**config.mk**
```make
export PLATFORM = ihp-sg13g2
export DESIGN_NAME = pipelined_cs_subtractor_flat
export DESIGN_NICKNAME = d
export VERILOG_FILES = /design/src/rtl/pipelined_cs_subtractor_pkg.sv /design/src/rtl/pipelined_cs_subtractor_if.sv /design/src/rtl/pipelined_cs_subtractor_adder.sv /design/src/rtl/pipelined_cs_subtractor.sv /design/src/flat_wrapper.sv
export SDC_FILE = /design/constraint.sdc
export NUM_CORES = 1
export LEC_CHECK = 0
export ABC_AREA = 1
export BUFFER_PORTS_ARGS = -buffer_cell sg13g2_buf_2
export CAP_MARGIN = 5
export CELL_PAD_IN_SITES_DETAIL_PLACEMENT = 1
export CELL_PAD_IN_SITES_GLOBAL_PLACEMENT = 1
export CORE_ASPECT_RATIO = 0.8
export CORE_MARGIN = 22
export CORE_UTILIZATION = 47
export CTS_CLUSTER_SIZE = 5
export DETAILED_ROUTE_END_ITERATION = 10
export PLACE_DENSITY = 0.83
export SETUP_SLACK_MARGIN = 0.3
export SYNTH_ARGS = -nofsm -noshare
export SYNTH_HDL_FRONTEND = slang
export SYNTH_SLANG_ARGS = --single-unit
```
**constraint.sdc**
```tcl
create_clock -name clk -period 3.8 [get_ports clk]
set_input_delay 0.38 -clock clk [delete_from_list [all_inputs] [get_ports clk]]
set_output_delay 0.38 -clock clk [all_outputs]
set_load 0.005 [all_outputs]
```
**src/rtl/pipelined_cs_subtractor_pkg.sv**
```systemverilog
// Shared types and constants for the pipelined carry-select subtractor.
//   CSUB_WIDTH : default operand/result width
//   CSUB_HALF  : split point between the low and high halves
//   s1_t       : stage-1 register payload (low result + both high candidates)
//   res_t      : stage-2 result payload (diff, borrow, overflow)
package csub_pkg;

    localparam int unsigned CSUB_WIDTH = 32;

    // Split point for a WIDTH-bit operand; WIDTH must be even and >= 4.
    function automatic int unsigned half_of(input int unsigned width);
        return width / 2;
    endfunction

    localparam int unsigned CSUB_HALF = half_of(CSUB_WIDTH);

    typedef struct packed {
        logic [CSUB_HALF-1:0] lo_diff;
        logic                 lo_carry;
        logic [CSUB_HALF:0]   hi0;      // high half assuming no carry-in
        logic [CSUB_HALF:0]   hi1;      // high half assuming carry-in
        logic                 a_msb;
        logic                 b_msb;
    } s1_t;

    typedef struct packed {
        logic [CSUB_WIDTH-1:0] diff;
        logic                  borrow;
        logic                  overflow;
    } res_t;

endpackage

```
**src/rtl/pipelined_cs_subtractor_if.sv**
```systemverilog
// Valid/ready stream bus for the pipelined carry-select subtractor.
//   in_valid/in_ready/a/b                       : operand stream into the block
//   out_valid/out_ready/diff/borrow/overflow    : result stream out of the block
// master = producer/consumer around the block, slave = the subtractor itself.
interface pipelined_cs_subtractor_if #(
    parameter int unsigned WIDTH = csub_pkg::CSUB_WIDTH
);
    logic             in_valid;
    logic             in_ready;
    logic [WIDTH-1:0] a;
    logic [WIDTH-1:0] b;
    logic             out_valid;
    logic             out_ready;
    logic [WIDTH-1:0] diff;
    logic             borrow;
    logic             overflow;

    modport master (
        output in_valid, a, b, out_ready,
        input  in_ready, out_valid, diff, borrow, overflow
    );

    modport slave (
        input  in_valid, a, b, out_ready,
        output in_ready, out_valid, diff, borrow, overflow
    );
endinterface

```
**src/rtl/pipelined_cs_subtractor_adder.sv**
```systemverilog
// Plain W-bit adder with carry-in/carry-out; one building block of the
// carry-select structure.
//   a_i, b_i : W-bit addends
//   cin_i    : carry in
//   sum_o    : W-bit sum
//   cout_o   : carry out
module half_width_adder #(
    parameter int unsigned W = 16
) (
    input  logic [W-1:0] a_i,
    input  logic [W-1:0] b_i,
    input  logic         cin_i,
    output logic [W-1:0] sum_o,
    output logic         cout_o
);
    assign {cout_o, sum_o} = (W+1)'(a_i) + (W+1)'(b_i) + (W+1)'(cin_i);
endmodule

```
**src/rtl/pipelined_cs_subtractor.sv**
```systemverilog
// Two-stage pipelined carry-select subtractor: diff = a - b, computed as
// a + ~b + 1. Stage 1 registers the low-half result and both high-half
// candidates; stage 2 selects the candidate using the low-half carry.
//   clk  : clock, rising edge
//   rst  : synchronous active-high reset
//   bus  : slave side of the valid/ready operand/result stream
// WIDTH must equal csub_pkg::CSUB_WIDTH (the payload structs are sized by it).
module pipelined_cs_subtractor
    import csub_pkg::*;
#(
    parameter int unsigned WIDTH = CSUB_WIDTH
) (
    input  logic                      clk,
    input  logic                      rst,
    pipelined_cs_subtractor_if.slave  bus
);
    localparam int unsigned HALF = half_of(WIDTH);

    logic [HALF-1:0] a_lo, a_hi, nb_lo, nb_hi;
    logic [HALF-1:0] lo_sum, h0_sum, h1_sum;
    logic            lo_cout, h0_cout, h1_cout;

    s1_t  s1_q, s1_d;
    res_t res_q, res_d;
    logic s1_valid_q, s2_valid_q;
    logic s1_adv, s2_adv;
    logic [HALF:0] hi_sel;

    // Operand split; subtrahend inverted so the adders form a + ~b + cin.
    assign a_lo  = bus.a[HALF-1:0];
    assign a_hi  = bus.a[WIDTH-1:HALF];
    assign nb_lo = ~bus.b[HALF-1:0];
    assign nb_hi = ~bus.b[WIDTH-1:HALF];

    half_width_adder #(.W(HALF)) u_lo (
        .a_i(a_lo), .b_i(nb_lo), .cin_i(1'b1), .sum_o(lo_sum), .cout_o(lo_cout)
    );

    half_width_adder #(.W(HALF)) u_hi0 (
        .a_i(a_hi), .b_i(nb_hi), .cin_i(1'b0), .sum_o(h0_sum), .cout_o(h0_cout)
    );

    half_width_adder #(.W(HALF)) u_hi1 (
        .a_i(a_hi), .b_i(nb_hi), .cin_i(1'b1), .sum_o(h1_sum), .cout_o(h1_cout)
    );

    // Handshake: each stage advances when it is empty or its successor advances.
    always_comb begin
        s2_adv = !s2_valid_q || bus.out_ready;
        s1_adv = !s1_valid_q || s2_adv;
    end

    assign bus.in_ready = s1_adv;

    // Stage-1 payload.
    always_comb begin
        s1_d          = '0;
        s1_d.lo_diff  = lo_sum;
        s1_d.lo_carry = lo_cout;
        s1_d.hi0      = {h0_cout, h0_sum};
        s1_d.hi1      = {h1_cout, h1_sum};
        s1_d.a_msb    = bus.a[WIDTH-1];
        s1_d.b_msb    = bus.b[WIDTH-1];
    end

    // Carry-select: the low-half carry only picks a candidate, never ripples.
    always_comb begin
        res_d          = '0;
        hi_sel         = s1_q.lo_carry ? s1_q.hi1 : s1_q.hi0;
        res_d.diff     = {hi_sel[HALF-1:0], s1_q.lo_diff};
        res_d.borrow   = ~hi_sel[HALF];
        res_d.overflow = (s1_q.a_msb != s1_q.b_msb) && (hi_sel[HALF-1] != s1_q.a_msb);
    end

    // Pipeline registers; a stalled stage holds data and valid.
    always_ff @(posedge clk) begin
        if (rst) begin
            s1_valid_q <= 1'b0;
            s2_valid_q <= 1'b0;
            s1_q       <= '0;
            res_q      <= '0;
        end else begin
            if (s2_adv) begin
                s2_valid_q <= s1_valid_q;
                if (s1_valid_q) begin
                    res_q <= res_d;
                end
            end
            if (s1_adv) begin
                s1_valid_q <= bus.in_valid;
                if (bus.in_valid) begin
                    s1_q <= s1_d;
                end
            end
        end
    end

    assign bus.out_valid = s2_valid_q;
    assign bus.diff      = res_q.diff;
    assign bus.borrow    = res_q.borrow;
    assign bus.overflow  = res_q.overflow;

endmodule

```
**src/flat_wrapper.sv**
```systemverilog
// flat-port wrapper written by rule: the top's interface ports become plain ports
module pipelined_cs_subtractor_flat import csub_pkg::*;
#(
    parameter int unsigned WIDTH = CSUB_WIDTH
)
  (clk, rst, bus_in_valid, bus_a, bus_b, bus_out_ready, bus_in_ready, bus_out_valid, bus_diff, bus_borrow, bus_overflow);
  pipelined_cs_subtractor_if #(.WIDTH(WIDTH)) bus_i ();
  input  logic clk;
  input  logic rst;
  input wire logic [$bits(bus_i.in_valid)-1:0] bus_in_valid;
  input wire logic [$bits(bus_i.a)-1:0] bus_a;
  input wire logic [$bits(bus_i.b)-1:0] bus_b;
  input wire logic [$bits(bus_i.out_ready)-1:0] bus_out_ready;
  output wire logic [$bits(bus_i.in_ready)-1:0] bus_in_ready;
  output wire logic [$bits(bus_i.out_valid)-1:0] bus_out_valid;
  output wire logic [$bits(bus_i.diff)-1:0] bus_diff;
  output wire logic [$bits(bus_i.borrow)-1:0] bus_borrow;
  output wire logic [$bits(bus_i.overflow)-1:0] bus_overflow;
  assign bus_i.in_valid = bus_in_valid;
  assign bus_i.a = bus_a;
  assign bus_i.b = bus_b;
  assign bus_i.out_ready = bus_out_ready;
  assign bus_in_ready = bus_i.in_ready;
  assign bus_out_valid = bus_i.out_valid;
  assign bus_diff = bus_i.diff;
  assign bus_borrow = bus_i.borrow;
  assign bus_overflow = bus_i.overflow;
  pipelined_cs_subtractor #(.WIDTH(WIDTH)) u_core (.clk(clk), .rst(rst), .bus(bus_i));
endmodule
```
## After elaboration in Yosys (flattened, before gate mapping)

Cells that the tools add are included.

- Bits of input ports: 68
- Flip-flop bits (word level): 89
- Word-level logic and storage cells: 28
- Output and inout bits: 36

- Mux-type cells: 1
- Add/sub/neg operators: 4
- Bitwise logic cells: 3
- Eq/ne operators: 2
- Reductions and logical operators: 7

Operators with widths:

| operator | number |
|---|---|
| $add A16 B16 Y17 | 2 |
| $add A17 B1 Y17 const B | 2 |
| $not A16 Y16 | 2 |
| $mux W17 | 1 |
| $reduce_and A2 Y1 | 2 |
| $logic_not A1 Y1 | 2 |
| $logic_or A1 B1 Y1 | 2 |
| $ne A1 B1 Y1 | 2 |
| $logic_and A1 B1 Y1 | 1 |
| $not A1 Y1 | 1 |

## Longest topological paths before layout

Gate-level depths: netlist of the first run.

- Depth after elaboration: 4
- Depth in mapped cells: 23
- Depth with buffers taken out: 23

## By module

From an unflattened synthesis of the first run, not the netlist that was laid out.

- Cell total of the unflattened synthesis: 856
- Area total of the unflattened synthesis: 11220.2 µm²

Modules (own cells, without submodules):

| module | sequential area each (µm²) | cells each | times used | area an instance (µm²) |
|---|---|---|---|---|
| pipelined_cs_subtractor | 4360.0 | 511 | 1 | 8057.8 |
| half_width_adder | 0.0 | 115 | 3 | 1054.2 |

## Least setup slack after synthesis of the first run

No wires, ideal clock.

- Kind: input to register
- Start point: in bus_b[16]
- End point: reg u_core.s1_q[18] (netlist name)
- Slack: 1745 ps
- Stages: 18
- Arrival: 1928 ps
- Library setup time: 126 ps
- Required time: 3674 ps
- Path buffers: 0
- Cell sequence: inv_4 nand2_2 o21ai_1 xor2_1 nand2_2 nor2_2 nand2_2 nor2_2 nand2_2 nor2_2 nand2_2 nor2_2 nand3_1 nor2_2 nand2_2 nor2_2 nand3_1 a21oi_1

- Cells in the longest elaborated chain, start to end: 3

RTL lines:

| item | RTL line | RTL |
|---|---|---|
| from (decl) | flat_wrapper.sv:12 | `input wire logic [$bits(bus_i.b)-1:0] bus_b;` |
| $not A16 Y16 | pipelined_cs_subtractor.sv:33 | `assign nb_hi = ~bus.b[WIDTH-1:HALF];` |
| $add A16 B16 Y17 | pipelined_cs_subtractor_adder.sv:16 | `assign {cout_o, sum_o} = (W+1)'(a_i) + (W+1)'(b_i) + (W+1)'(cin_i);` |
| $add A17 B1 Y17 | pipelined_cs_subtractor_adder.sv:16 |  |
| to (signal assigned) | pipelined_cs_subtractor.sv:80 | `s1_q <= '0;` |
| to (signal assigned) | pipelined_cs_subtractor.sv:92 | `s1_q <= s1_d;` |
| to (decl) | pipelined_cs_subtractor.sv:23 | `s1_t s1_q, s1_d;` |

Every way passes these cells.
A chain may end at the register's enable or synchronous reset.

## Worst setup path in the final report of the first run

- Start point: in bus_b[16]
- End point: reg u_core.s1_q[17] (netlist name)

The elaborated chain is that of the path after synthesis.

==> summary.md, run 1 <==
| Metric | Value |
|---|---|
| Final min period | 2.19 ns |
| Die Ht | 170 um |
| Slowest cell delay on critical path | ~0.21 ns |
| Antenna violations before repair | 0 |
| Cts repair resizes | 0 |
| Remaining DRCs | 0 |
| Worst Path Buf+Inv | 2 |
| Period Utilization, post-route | roughly 58% |
| Outcome | finished with violations |
| Switching part of the total power | between 10% and 20% |
| Post-CTS setup repair buffer count | 0 |
| Worst-path clk slew | 0.03 ns |
| Clock buffer depth | 2 |
| Vias | 4,803 |
| Final Total Pwr | 2640 uW |
| GRT Total Usage | 8.39% |
| TritonCTS buffer count | 17 |
| Failing checks | max-fanout violations |
| Max-cap violations | 0 |
| #FFs+latches synth | 89 |
| Hold Violations, Final | 0 |
| Pins over their fanout limit | 1 |
| VDD IR max | 0.00601 V |
| Clock skew | 0.0158 ns |
| Clock sinks | around 90 |
| Pin count of the biggest net entering global routing | 17 |
| PwrDens | 224 nW/um^2 |
| Peak Freq | roughly 460 MHz |
| H-Tree Level Count | 4 |
| Yosys cell types | 24 |
| Core area | 19,600 um^2 |
| RSZ-0062 raised after global routing | no |
| Synth Area per Inst | between 10 and 15 um^2 |
| Setup CP Type | input pin to flop |
| Net switching power | 516 uW |
| Crit-path cells | buf_2 > inv_4 > nand2_2 > o21ai_1 > nand2_1 > nand2_2 > nand2_2 > nand2_2 > nand2_2 > nand2_2 > nand3_1 > nand2_1 > nand3_1 > nand2_1 > xnor2_1 > nand3_1 > nor2_2 > nand2_2 > nor2_2 > nand3_1 > nand2_1 > nor2_1 |
| Pre-Repair DR Iteration Count | 4 |
| Routed len/inst | 23.9 um |
| Die area | 34,300 um^2 |
| Post-Syn Area | 9350 um^2 |
| Crit-path leading delay family | simple AND/OR/NAND/NOR gates |
| WL Metal3 | about 9900 um |
| Setup violators final | 0 |
| Metal2 WL | 10,900 um |
| Metal4 routed WL | 194 um |
| Crit path max fanout | 3 |
| Post-route ant nets | 0 |
| Clock network fraction of design power | 35.2% |
| Sequential power share | 52.6% |
| Seq/Total Area, Yosys | 46.6% |
| I/O Buffers | 103 |
| Max-slew violations | 0 |
| DR vias/cell | 5.46 |
| Tapcell Cnt | 0 |
| CP endpoint kind | flop |
| Hold/Removal Path Class | input pin to flop |
| Synth warn | 1 |
| Row count | 33 |
| Layout cell share with drive strength beyond 1 | 16.5% |
| I/O pins | 104 |
| Vias in the first global route | ~5,300 |
| Combinational share of power | about 12% |
| DP HPWL | ~17,000 um |
| Die X | 202 um |
| Util after Layout | 60.0% |
| Leakage | 0.457 uW |
| Required @ worst endpoint | between 3 and 4 ns |
| TNS Setup | 0 ns |
| Detailed Route Iter0 Violations | 237 |
| Cells after synthesis | 654 |
| Synth-to-Final Area Change | 26.0% |
| Slew @ Worst Pin | 0.330 ns |
| Clock root buffer master | buf_8 |
| Most frequent CP cell | nand2_2 |
| Max-slew headroom | 86.8% |
| Ant diodes | 0 |
| Critical path launch point type | input pin |
| CTS Hold Bufs | 0 |
| DRT Wirelength | about 21,000 um |
| GRT overflow | 0 |
| Slowest CP cell | nand3_1 |
| CTS tree | done |
| Clock Latency Late Sink | 0.30 ns |
| RD Place Congestion | 0.538 |
| Layout net count | 942 |
| Starting Density | 47.6% |
| Internal power | 2120 uW |
| Critical Path AT | 2.36 ns |
| First-pass GRT wire length | 33,600 um |
-- power groups by stage --
| stage | clock [uW] | sequential [uW] | combinational (uW) |
|---|---|---|---|
| global route | 980 | 1390 | 366 |
| global placement | 0 | 1390 | 305 |
| detailed placement | 0 | 1400 | 320 |
| CTS | 941 | 1390 | 324 |
| floorplan | 0 | 1390 | 205 |
| finish | 928 | 1390 | 323 |
-- metrics by stage --
stage,area (um^2),hold WS [ns],instances,setup WS (ns)
after floorplan,9990,0.273,742,1.75
after global placement,11000,0.274,855,1.50
after detailed placement,11000,0.279,855,1.32
after CTS,11800,0.270,879,1.58
after global routing,11800,0.269,879,1.39
final,11800,0.265,879,1.61
-- layout by cell type (no fill, tap or decap), types with 3 or more instances in the layout --
master,Yosys,routed
nor3_1,3,3
nand2_1,65,65
nand3_1,16,16
buf_16,0,16
nand2_2,15,15
nand2b_1,29,29
o21ai_1,85,85
a22oi_1,14,14
a21oi_1,121,121
xor2_1,7,7
nor2_1,24,24
dfrbpq_1,89,89
nor2b_1,23,23
buf_1,31,42
buf_2,1,103
tiehi,1,89
nor2_2,7,7
xnor2_1,42,42
inv_1,74,81
-- cell type report --
cell class              count  area, um^2
clock buffers              17         749
clock inverters             7        38.1
fillers                  1417        7860
inverters                  76         421
multi-input cells         456        4330
flip-flops and latches     89        4360
tie cells                  89         646
repair buffers            145        1240
-- per-layer routing --
layer | track usage (%) | up-vias | share of wire, %
Metal2 | 20.6 | 2196 | 52
Metal4 | 0 | 0 | 0.92
Metal5 | 0 | - | 0
Metal1 | - | 2569 | -
Metal3 | 13.8 | 38 | 47
-- synthesized netlist by cell type --
| cell type | number | area (um^2) |
|---|---|---|
| nand3_1 | 16 | 145 |
| dfrbpq_1 | 89 | 4360 |
| inv_2 | 1 | 7.26 |
| nand2_2 | 15 | 163 |
| inv_1 | 74 | 403 |
| a22oi_1 | 14 | 152 |
| nor2_2 | 7 | 76.2 |
| tiehi | 1 | 7.26 |
| nor3_1 | 3 | 27.2 |
| nor2_1 | 24 | 174 |
| o21ai_1 | 85 | 771 |
| nand2_1 | 65 | 472 |
| buf_2 | 1 | 9.07 |
| nand3b_1 | 2 | 25.4 |
| nand2b_2 | 1 | 14.5 |
| inv_4 | 1 | 10.9 |
| xor2_1 | 7 | 102 |
| a21oi_1 | 121 | 1100 |
| nand2b_1 | 29 | 263 |
| a21o_1 | 1 | 12.7 |
| xnor2_1 | 42 | 610 |
| buf_1 | 31 | 225 |
| nor2b_1 | 23 | 209 |
| and3_1 | 1 | 12.7 |
-- worst reg2reg max path: cells and delay by family, from the launching register on --
family,cells,stage delay [ns]
AOI/OAI and AO/OA,2,0.19
buffers and inverters,4,0.76
DFF,1,0.17
and+or+nand+nor,3,0.41
-- kinds of logic after synthesis --
logic type             synth area share [%]
AND/OR/NAND/NOR                        16.9
other                                0.0776
buffers and inverters                  7.01
AO/OA/AOI/OAI                          21.7
XOR/XNOR                               7.61
flip-flops                             46.6
-- flip-flops by register name, indices dropped and copies added, names as in the netlist --
name	count
u_core.bus.borrow	1
u_core.bus.overflow	1
u_core.res_d	16
u_core.bus.out_valid	1
u_core.s1_q	37
u_core.bus.diff	32
u_core.s1_valid_q	1
-- path summary, 6_finish.rpt --
path                                                          to  cells past startpoint                         startpoint  slack (ns)
worst min register to register   u_core.bus.diff[2]$_SDFFE_PP0P_                      2    u_core.bus.diff[2]$_SDFFE_PP0P_        0.29
worst min-delay path            u_core.bus.overflow$_SDFFE_PP0P_                      2                                rst        0.27
worst max-delay path                u_core.s1_q[17]$_SDFFE_PP0P_                     22                          bus_b[16]        1.61
worst max register to register       u_core.s1_q[7]$_SDFFE_PP0P_                      9  u_core.bus.out_valid$_SDFFE_PP0P_        2.13
No activity file was read; power rests on OpenSTA's default activity.
==> inputs of run 2 (changes only) <==
Settings changed: ABC_AREA 1 to 0, CORE_UTILIZATION 47 to 40, PLACE_DENSITY 0.83 to 0.74.
Clock period 3.8 ns to 1.98 ns, I/O delays scaled along.
==> run 2 against run 1 <==
- the run still ends with max-fanout violations unresolved
- synthesized cell count is 9.3% higher
- wire length is 14% higher
- clock power is 94% higher
- die area is 20% higher
- sequential share of layout area is 4.3 points lower
- critical path depth is 5 lower
- first-iteration DRC count is 2.5% lower
- via count is 15% higher
- non-clock buffer count is 78 higher
- final area is 13% higher
- register-to-register slack worse by 1.4 ns
- area after synthesis is 8.3% higher
- highest routed layer unchanged
==> summary.md, run 2 <==
| Metric | Value |
|---|---|
| TritonCTS buffer count | 17 (unchanged) |
| Leakage | 0.685 uW (+50%) |
| Multi-input logic area | 5390 um^2 (+25%) |
| Cells after synthesis | 715 (+9.3%) |
| Pins over their fanout limit | 1 (unchanged) |
| Register area | 4360 um^2 (unchanged) |
| GRT overflow | 0 (unchanged) |
| Post-Syn Area | 10,100 um^2 (+8.3%) |
| DP HPWL | 18,800 um (+8.6%) |
| Die area | 41,300 um^2 (+20%) |
| Sequential power share | 50.7% (-1.9 points) |
| I/O Buffers | 103 (unchanged) |
| Placed insts | 952 (+11%) |
| Net switching power | 1050 uW (+100%) |
| Worst R2R Start | u_core.bus.out_valid$_SDFFE_PP0P_ |
| Vias in the first global route | 5,938 (+12%) |
| Post-synth top flop | dfrbpq_1 |
| Clock skew | 0.0130 ns (-0.00279 ns) |
| Antenna violations before repair | 0 (unchanged) |
| Outcome | finished with violations |
| HP Start | rst |
| RD Place Congestion | 0.505 (-6.2%) |
| TNS Setup | 0 ns (unchanged) |
| Max-cap violations | 0 (unchanged) |
| Die X | 222 um (+10%) |
| DR vias/cell | 5.44 (-0.40%) |
| Critical path launch point type | input pin |
| Synth warn | 1 (unchanged) |
| CP Depth | 17 (-23%) |
| Row count | 37 (+12%) |
| Pre-Repair DR Iteration Count | 4 (unchanged) |
| Routed len/inst | 23.7 um (-1.0%) |
| Most common cell after layout, fill and taps aside | buf_2 |
| Cell taking the most area after synthesis | dfrbpq_1 |
| Yosys cell types | 33 (+38%) |
| First-pass GRT wire length | 37,600 um (+12%) |
| Slew @ Worst Pin | 0.289 ns (-0.0408 ns) |
| Hold Slack | 0.0683 ns (-0.197 ns) |
| R2r endpoint | u_core.s1_q[26]$_SDFFE_PP0P_ |
| Worst-path clk slew | 0.03 ns (about the same) |
| Post-route ant nets | 0 (unchanged) |
| Clock buffer depth | 2 (unchanged) |
| CP endpoint kind | flop |
| Vias | 5,502 (+15%) |
| DRT Wirelength | 23,900 um (+14%) |
| Worst R2R Setup Slack | 0.68 ns (-1.45 ns) |
| Yosys top cell area share | 43.1% (-3.6 points) |
| Util after Layout | 53.7% (-6.3 points) |
| Clock network fraction of design power | 34.5% (-0.7 points) |
| Worst setup path start | bus_b[18] |
| CTS Hold Bufs | 0 (unchanged) |
| Internal power | 4170 uW (+96%) |
| Ant diodes | 0 (unchanged) |
| VDD IR max | 0.00914 V (+52%) |
| Most frequent CP cell | buf_2 |
| Top cells by count, synth | nor2_1 (108), nand2_1 (101), dfrbpq_1 (89), a21oi_1 (78), nor3_1 (45) |
| Worst Hold Endpoint | u_core.bus.diff[8]$_SDFFE_PP0P_ |
| Slowest CP cell | a221oi_1 |
| Period Utilization, post-route | approximately 90% |
| Largest Register | u_core.s1_q |
| #FFs+latches synth | 89 (unchanged) |
| Max reg flops | 37 (unchanged) |
| Max-slew violations | 0 (unchanged) |
| Fin cells | 1,011 (+15%) |
| Crit path max fanout | 4 (+1) |
| Most frequent cells in the layout | buf_2 (115), nor2_1 (107), nand2_1 (101) |
| Setup violators final | 0 (unchanged) |
| GRT Total Usage | 7.72% (-0.67 points) |
| Clock Latency Late Sink | 0.30 ns (about the same) |
| R2R depth | 8 (-1) |
| Die Ht | 186 um (+9.5%) |
| PwrDens | 391 nW/um^2 (+75%) |
| Peak Freq | 566 MHz |
| Layout cell share with drive strength beyond 1 | 16.2% (-0.27 points) |
| Required @ worst endpoint | 2.14 ns (-1.83 ns) |
| Detailed Route Iter0 Violations | 231 (-2.5%) |
| Hold Violations, Final | 0 (unchanged) |
| Failing checks | max-fanout violations |
| Ranking of synthesized cells by area | dfrbpq_1 (43%), nor2_1 (7.7%), nand2_1 (7.2%) |
| CTS tree | done |
| Count leader, synth | nor2_1 |
| Tapcell Cnt | 0 (unchanged) |
| Filler cell count | 1,800 (+27%) |
| Setup CP Type | input pin to flop |
| Hold depth | 2 (unchanged) |
| Final min period | 1.77 ns |
| Clock sinks | 89 (unchanged) |
| H-Tree Level Count | 4 (unchanged) |
| Combinational share of power | 14.8% (+2.6 points) |
| Crit-path cells | buf_2 > buf_2 > nand2b_2 > and4_1 > nand3_1 > a221oi_1 > buf_4 > buf_8 > a21oi_2 > xnor2_1 > nor3_2 > buf_2 > nand3_1 > buf_2 > xnor2_1 > nor2_1 > nor3_1 |
| Layout net count | 1,074 (+14%) |
| Crit-path leading delay family | simple AND/OR/NAND/NOR gates |
| Remaining DRCs | 0 (unchanged) |
| Max-slew headroom | 88.5% (+1.6 points) |
| Hold/Removal Path Class | input pin to flop |
| RSZ-0062 raised after global routing | yes |
| Synth-to-Final Area Change | 31.8% |
| Worst Path Buf+Inv | 6 (+4) |
| Synth Area per Inst | 14.2 um^2 (-0.97%) |
| Switching part of the total power | 20.1% (+0.55 points) |
| Slowest cell delay on critical path | 0.16 ns (-0.05 ns) |
| I/O pins | 104 (unchanged) |
| Clock root buffer master | buf_8 |
| Pin count of the biggest net entering global routing | 17 (unchanged) |
| Starting Density | 40.8% (-6.9 points) |
| Critical Path AT | 1.93 ns (-0.43 ns) |
| Core area | 24,800 um^2 (+26%) |
| Seq/Total Area, Yosys | 43.1% (-3.6 points) |
-- run 2: cell types whose count changed in the layout (fill, tap and decap cells not counted), sizes merged, moves of 6 or more --
cell	previous run	this run
xnor2	42	34
a21oi	121	79
nand4	0	6
a22oi	14	4
o21ai	85	27
nor2	31	109
nor3	3	46
and2	0	11
xor2	7	15
nand2	80	102
mux2	0	17
a221oi	0	14
buf	162	240
inv	83	37
-- run 2: cell families (layout without fill, tap and decap cells) --
family	count (synthesis)	in the layout	share of synthesized area, %
AOI/OAI and AO/OA	130	130	12.7
and+or+nand+nor	360	360	29.5
DFF	89	89	43.1
muxes	17	17	3.05
other	1	89	0.0717
buffers and inverters	69	277	4.52
xor gates and xnor gates	49	49	7.03
-- run 2: metal layers --
| layer | up-vias | wire, um | track usage, % |
|---|---|---|---|
| Metal1 | 2953 | - | - |
| Metal5 | - | 0 | 0 |
| Metal4 | 0 | 274 | 0 |
| Metal2 | 2497 | 14000 | 20.5 |
| Metal3 | 52 | 9640 | 11.5 |
-- run 2: worst max-delay path by stage --
stage / end / slack, ns
floorplan: u_core.s1_q[17]$_SDFFE_PP0P_ / 0.15
global placement: u_core.s1_q[16]$_SDFFE_PP0P_ / 0.03
detailed placement: u_core.s1_q[17]$_SDFFE_PP0P_ / -0.14
CTS: u_core.s1_q[17]$_SDFFE_PP0P_ / 0.26
global route: u_core.s1_q[15]$_SDFFE_PP0P_ / 0.05
finish: u_core.s1_q[13]$_SDFFE_PP0P_ / 0.21
-- run 2: through the flow --
stage / total power, uW / worst slack, ns / area, um^2
after floorplan: 3120 / 0.146 / 10800
after global placement: 3340 / 0.0257 / 12000
after detailed placement: 3370 / -0.145 / 12000
after CTS: 5210 / 0.255 / 13000
after global routing: 5420 / 0.0546 / 13300
final: 5220 / 0.214 / 13300
-- run 2: worst reg2reg max path, stage by stage (launching register included) --
cell      delay, ns
dfrbpq_1       0.18
nand2b_1       0.11
or2_1          0.17
nand2_1        0.09
buf_1          0.19
buf_1          0.21
nor2_1         0.08
a21oi_1        0.09
nor2_1         0.05
-- run 2: power by group through the flow --
stage	Combinational, uW	Sequential [uW]	Clock (uW)
floorplan	463	2650	0
global placement	675	2660	0
detailed placement	704	2670	0
CTS	728	2650	1830
global route	865	2660	1900
finish	772	2650	1800
-- run 2: area by class of cell --
class	count	area share [%]
Clock buffer	17	5.62
Clock inverter	7	0.286
Inverter	30	1.24
Multi-Input combinational cell	556	40.4
Sequential cell	89	32.7
Tie cell	89	4.84
Timing Repair Buffer	223	14.9
-- run 2: what timing repair did --
item,CTS,global route
cloned,0,0
resized for setup,6,26
endpoints found under the hold margin,0,0
pin swaps,15,31
endpoints found under the setup margin,8,17
setup buffers,17,18
==> inputs of run 3 (changes only) <==
Settings changed: ABC_AREA 0 to 1, CORE_MARGIN 22 to 20, CTS_CLUSTER_DIAMETER set to 40, PLACE_DENSITY 0.74 to 0.75.
==> run 3 against run 2 <==
- the flow still finishes with violations (max-fanout violations)
- sequential power about the same
- critical path depth rose by 4
- flip-flop and latch count stayed put
- non-clock buffer count shrank 29
- register-to-register slack worse by 0.20 ns
- die area decreased by 9.8%
==> summary.md, run 3 (synthesized netlist as in run 1, its figures left out) <==
| Metric | Value |
|---|---|
| HP Start | rst |
| DP HPWL | 17,400 um (-7.5%) |
| GRT Total Usage | 7.73% (about the same) |
| Row count | 35 (-5.4%) |
| Die X | 211 um (-4.9%) |
| Routed len/inst | 23.4 um (-1.2%) |
| Ant diodes | 0 (unchanged) |
| Worst R2R Start | u_core.bus.out_valid$_SDFFE_PP0P_ |
| GR peak layer | Metal2 |
| Setup violators final | 0 (unchanged) |
| Die area | 37,300 um^2 (-9.8%) |
| Worst R2R Setup Slack | 0.48 ns (-0.20 ns) |
| Setup CP Type | input pin to flop |
| Hold/Removal Path Class | input pin to flop |
| Worst-path clk slew | 0.03 ns (about the same) |
| Clock root buffer master | buf_8 |
| Clock buffer depth | 2 (unchanged) |
| Max-slew violations | 0 (unchanged) |
| Metal3 Use GR | 13.3% (+1.8 points) |
| Final min period | 1.67 ns (-0.0917 ns) |
| Final std cell area, no fill | 12,400 um^2 (-7.4%) |
| DR vias/cell | 5.27 (-3.2%) |
| Remaining DRCs | 0 (unchanged) |
| Max-cap violations | 0 (unchanged) |
| Post-route ant nets | 0 (unchanged) |
| Critical Path AT | 1.83 ns (-0.10 ns) |
| R2r endpoint | u_core.s1_q[3]$_SDFFE_PP0P_ |
| Metal4 Track Usage GR | 0% (unchanged) |
| TritonCTS buffer count | 17 (unchanged) |
| PwrDens | 415 nW/um^2 (+6.2%) |
| Pins over their fanout limit | 1 (unchanged) |
| Antenna violations before repair | 0 (unchanged) |
| Placed insts | 881 (-7.5%) |
| Core area | 22,500 um^2 (-9.2%) |
| Filler cell count | 1,629 (-9.5%) |
| I/O Buffers | 103 (unchanged) |
| CTS Hold Bufs | 0 (unchanged) |
| R2R depth | 9 (+1) |
| Pin count of the biggest net entering global routing | 17 (unchanged) |
| GRT overflow | 0 (unchanged) |
| Worst setup path start | bus_b[16] |
| Multi-input logic area | 4430 um^2 (-18%) |
| Pre-Repair DR Iteration Count | 4 (unchanged) |
| Final setup margin | 0.306 ns (+0.0917 ns) |
| Max-slew headroom | 87.8% (-0.70 points) |
| Starting Density | 41.5% (+0.72 points) |
| Layout cell share with drive strength beyond 1 | 19.2% (+3.0 points) |
| Worst setup path end | u_core.s1_q[18]$_SDFFE_PP0P_ |
| Pre-CTS WS | -0.0306 ns (+0.114 ns) |
| Tapcell Cnt | 0 (unchanged) |
| Slew @ Worst Pin | 0.307 ns (+0.0174 ns) |
| CP endpoint kind | flop |
| Layout net count | 991 (-7.7%) |
| Peak Freq | 597 MHz (+5.5%) |
| Hold Violations, Final | 0 (unchanged) |
| Failing checks | max-fanout violations |
| Clock Latency Late Sink | 0.30 ns (about the same) |
| CTS tree | done |
| DRT Wirelength | 21,700 um (-9.3%) |
| Most common cell after layout, fill and taps aside | a21oi_1 |
| Fin cells | 928 (-8.2%) |
| Synth-to-Final Area Change | 32.2% |
| H-Tree Level Count | 4 (unchanged) |
| Most frequent cells in the layout | a21oi_1 (117), buf_2 (105), dfrbpq_1 (89), tiehi (89), buf_1 (86) |
| VDD IR max | 0.00659 V (-28%) |
| RD Place Congestion | 0.525 (+4.0%) |
| Vias | 4,887 (-11%) |
| Critical path launch point type | input pin |
| Outcome | finished with violations |
| Clock sinks | 89 (unchanged) |
| Register area | 4360 um^2 (unchanged) |
| I/O pins | 104 (unchanged) |
| RSZ-0062 raised after global routing | yes |
| Util after Layout | 54.8% (+1.1 points) |
| Max reg flops | 37 (unchanged) |
| First-pass GRT wire length | 33,600 um (-11%) |
| Die Ht | 177 um (-5.1%) |
| Required @ worst endpoint | 2.14 ns (about the same) |
| Clock skew | 0.0127 ns (-0.000313 ns) |
| Period Utilization, post-route | 84.6% (-4.6 points) |
| Metal2 GRT Util | 18.2% (-2.3 points) |
| Placed inst area | 11,200 um^2 (-7.1%) |
| Crit path max fanout | 3 (-1) |
| Vias in the first global route | 5,286 (-11%) |
| Leakage | 0.613 uW (-11%) |
| TNS Setup | 0 ns (unchanged) |
| Largest Register | u_core.s1_q |
| Detailed Route Iter0 Violations | 140 (-39%) |
## run 3: changes by cell type in the layout (fill, tap and decap cells not counted), sizes merged, moves of 17 or more
cell	change
a21oi	+42
buf	-29
inv	+46
mux2	-17
nand2	-22
nor2	-78
nor3	-43
o21ai	+58
## run 3: worst max-delay path, stage by stage
cell and delay, ns:
buf_16 0.06, inv_8 0.02, nand2_2 0.05, o21ai_1 0.12, nand2_1 0.08, nand2_2 0.06
nand2_2 0.05, nand2_2 0.04, nand2_2 0.06, nand2_2 0.04, nand3_1 0.11, nand2_2 0.06
nand3_1 0.12, nand2_2 0.07, xnor2_1 0.12, nand3_1 0.13, nor2_2 0.09, nand2_2 0.07
nor2_2 0.07, nand3_1 0.10, a21oi_1 0.10
## run 3: worst min path at each step
| stage | slack, ns | depth (start not counted) | to |
|---|---|---|---|
| after floorplan | 0.27 | 2 | u_core.bus.diff[0]$_SDFFE_PP0P_ |
| after CTS | 0.08 | 2 | u_core.bus.out_valid$_SDFFE_PP0P_ |
| after global routing | 0.06 | 2 | u_core.bus.overflow$_SDFFE_PP0P_ |
| after detailed placement | 0.28 | 2 | u_core.bus.diff[14]$_SDFFE_PP0P_ |
| final | 0.1 | 2 | u_core.bus.overflow$_SDFFE_PP0P_ |
| after global placement | 0.28 | 2 | u_core.bus.diff[9]$_SDFFE_PP0P_ |
## run 3: what timing repair did
| action | in CTS | in global routing |
|---|---|---|
| pin swaps | 2 | 19 |
| setup buffers | 2 | 21 |
| setup endpoints to repair | 5 | 16 |
| gates resized for setup | 1 | 38 |
## run 3: layout make-up
cell class / instances / share of cell area, %
Inverter: 76 / 3.63
Timing Repair Buffer: 194 / 13.7
Clock inverter: 7 / 0.308
Tie cell: 89 / 5.23
Clock buffer: 17 / 6.06
Sequential cell: 89 / 35.3
Multi-Input combinational cell: 456 / 35.8
## run 3: through the flow
step / hold WS [ns] / total power (uW)
3_5_place_dp: 0.280 / 3320
5_1_grt: 0.0633 / 5340
6_report: 0.0993 / 5130
4_1_cts: 0.0845 / 5130
2_1_floorplan: 0.273 / 3060
3_3_place_gp: 0.276 / 3290
## run 3: power by group
part | total, uW | internal (uW) | switching, uW
clock network | 1780 | 1220 | 565
logic | 687 | 287 | 400
registers | 2660 | 2610 | 51.7
## run 3: layer usage
| metal | up-vias | wire length (um) |
|---|---|---|
| Metal1 | 2675 | - |
| Metal2 | 2184 | 11500 |
| Metal3 | 26 | 10100 |
| Metal4 | 2 | 126 |
| Metal5 | - | 10 |
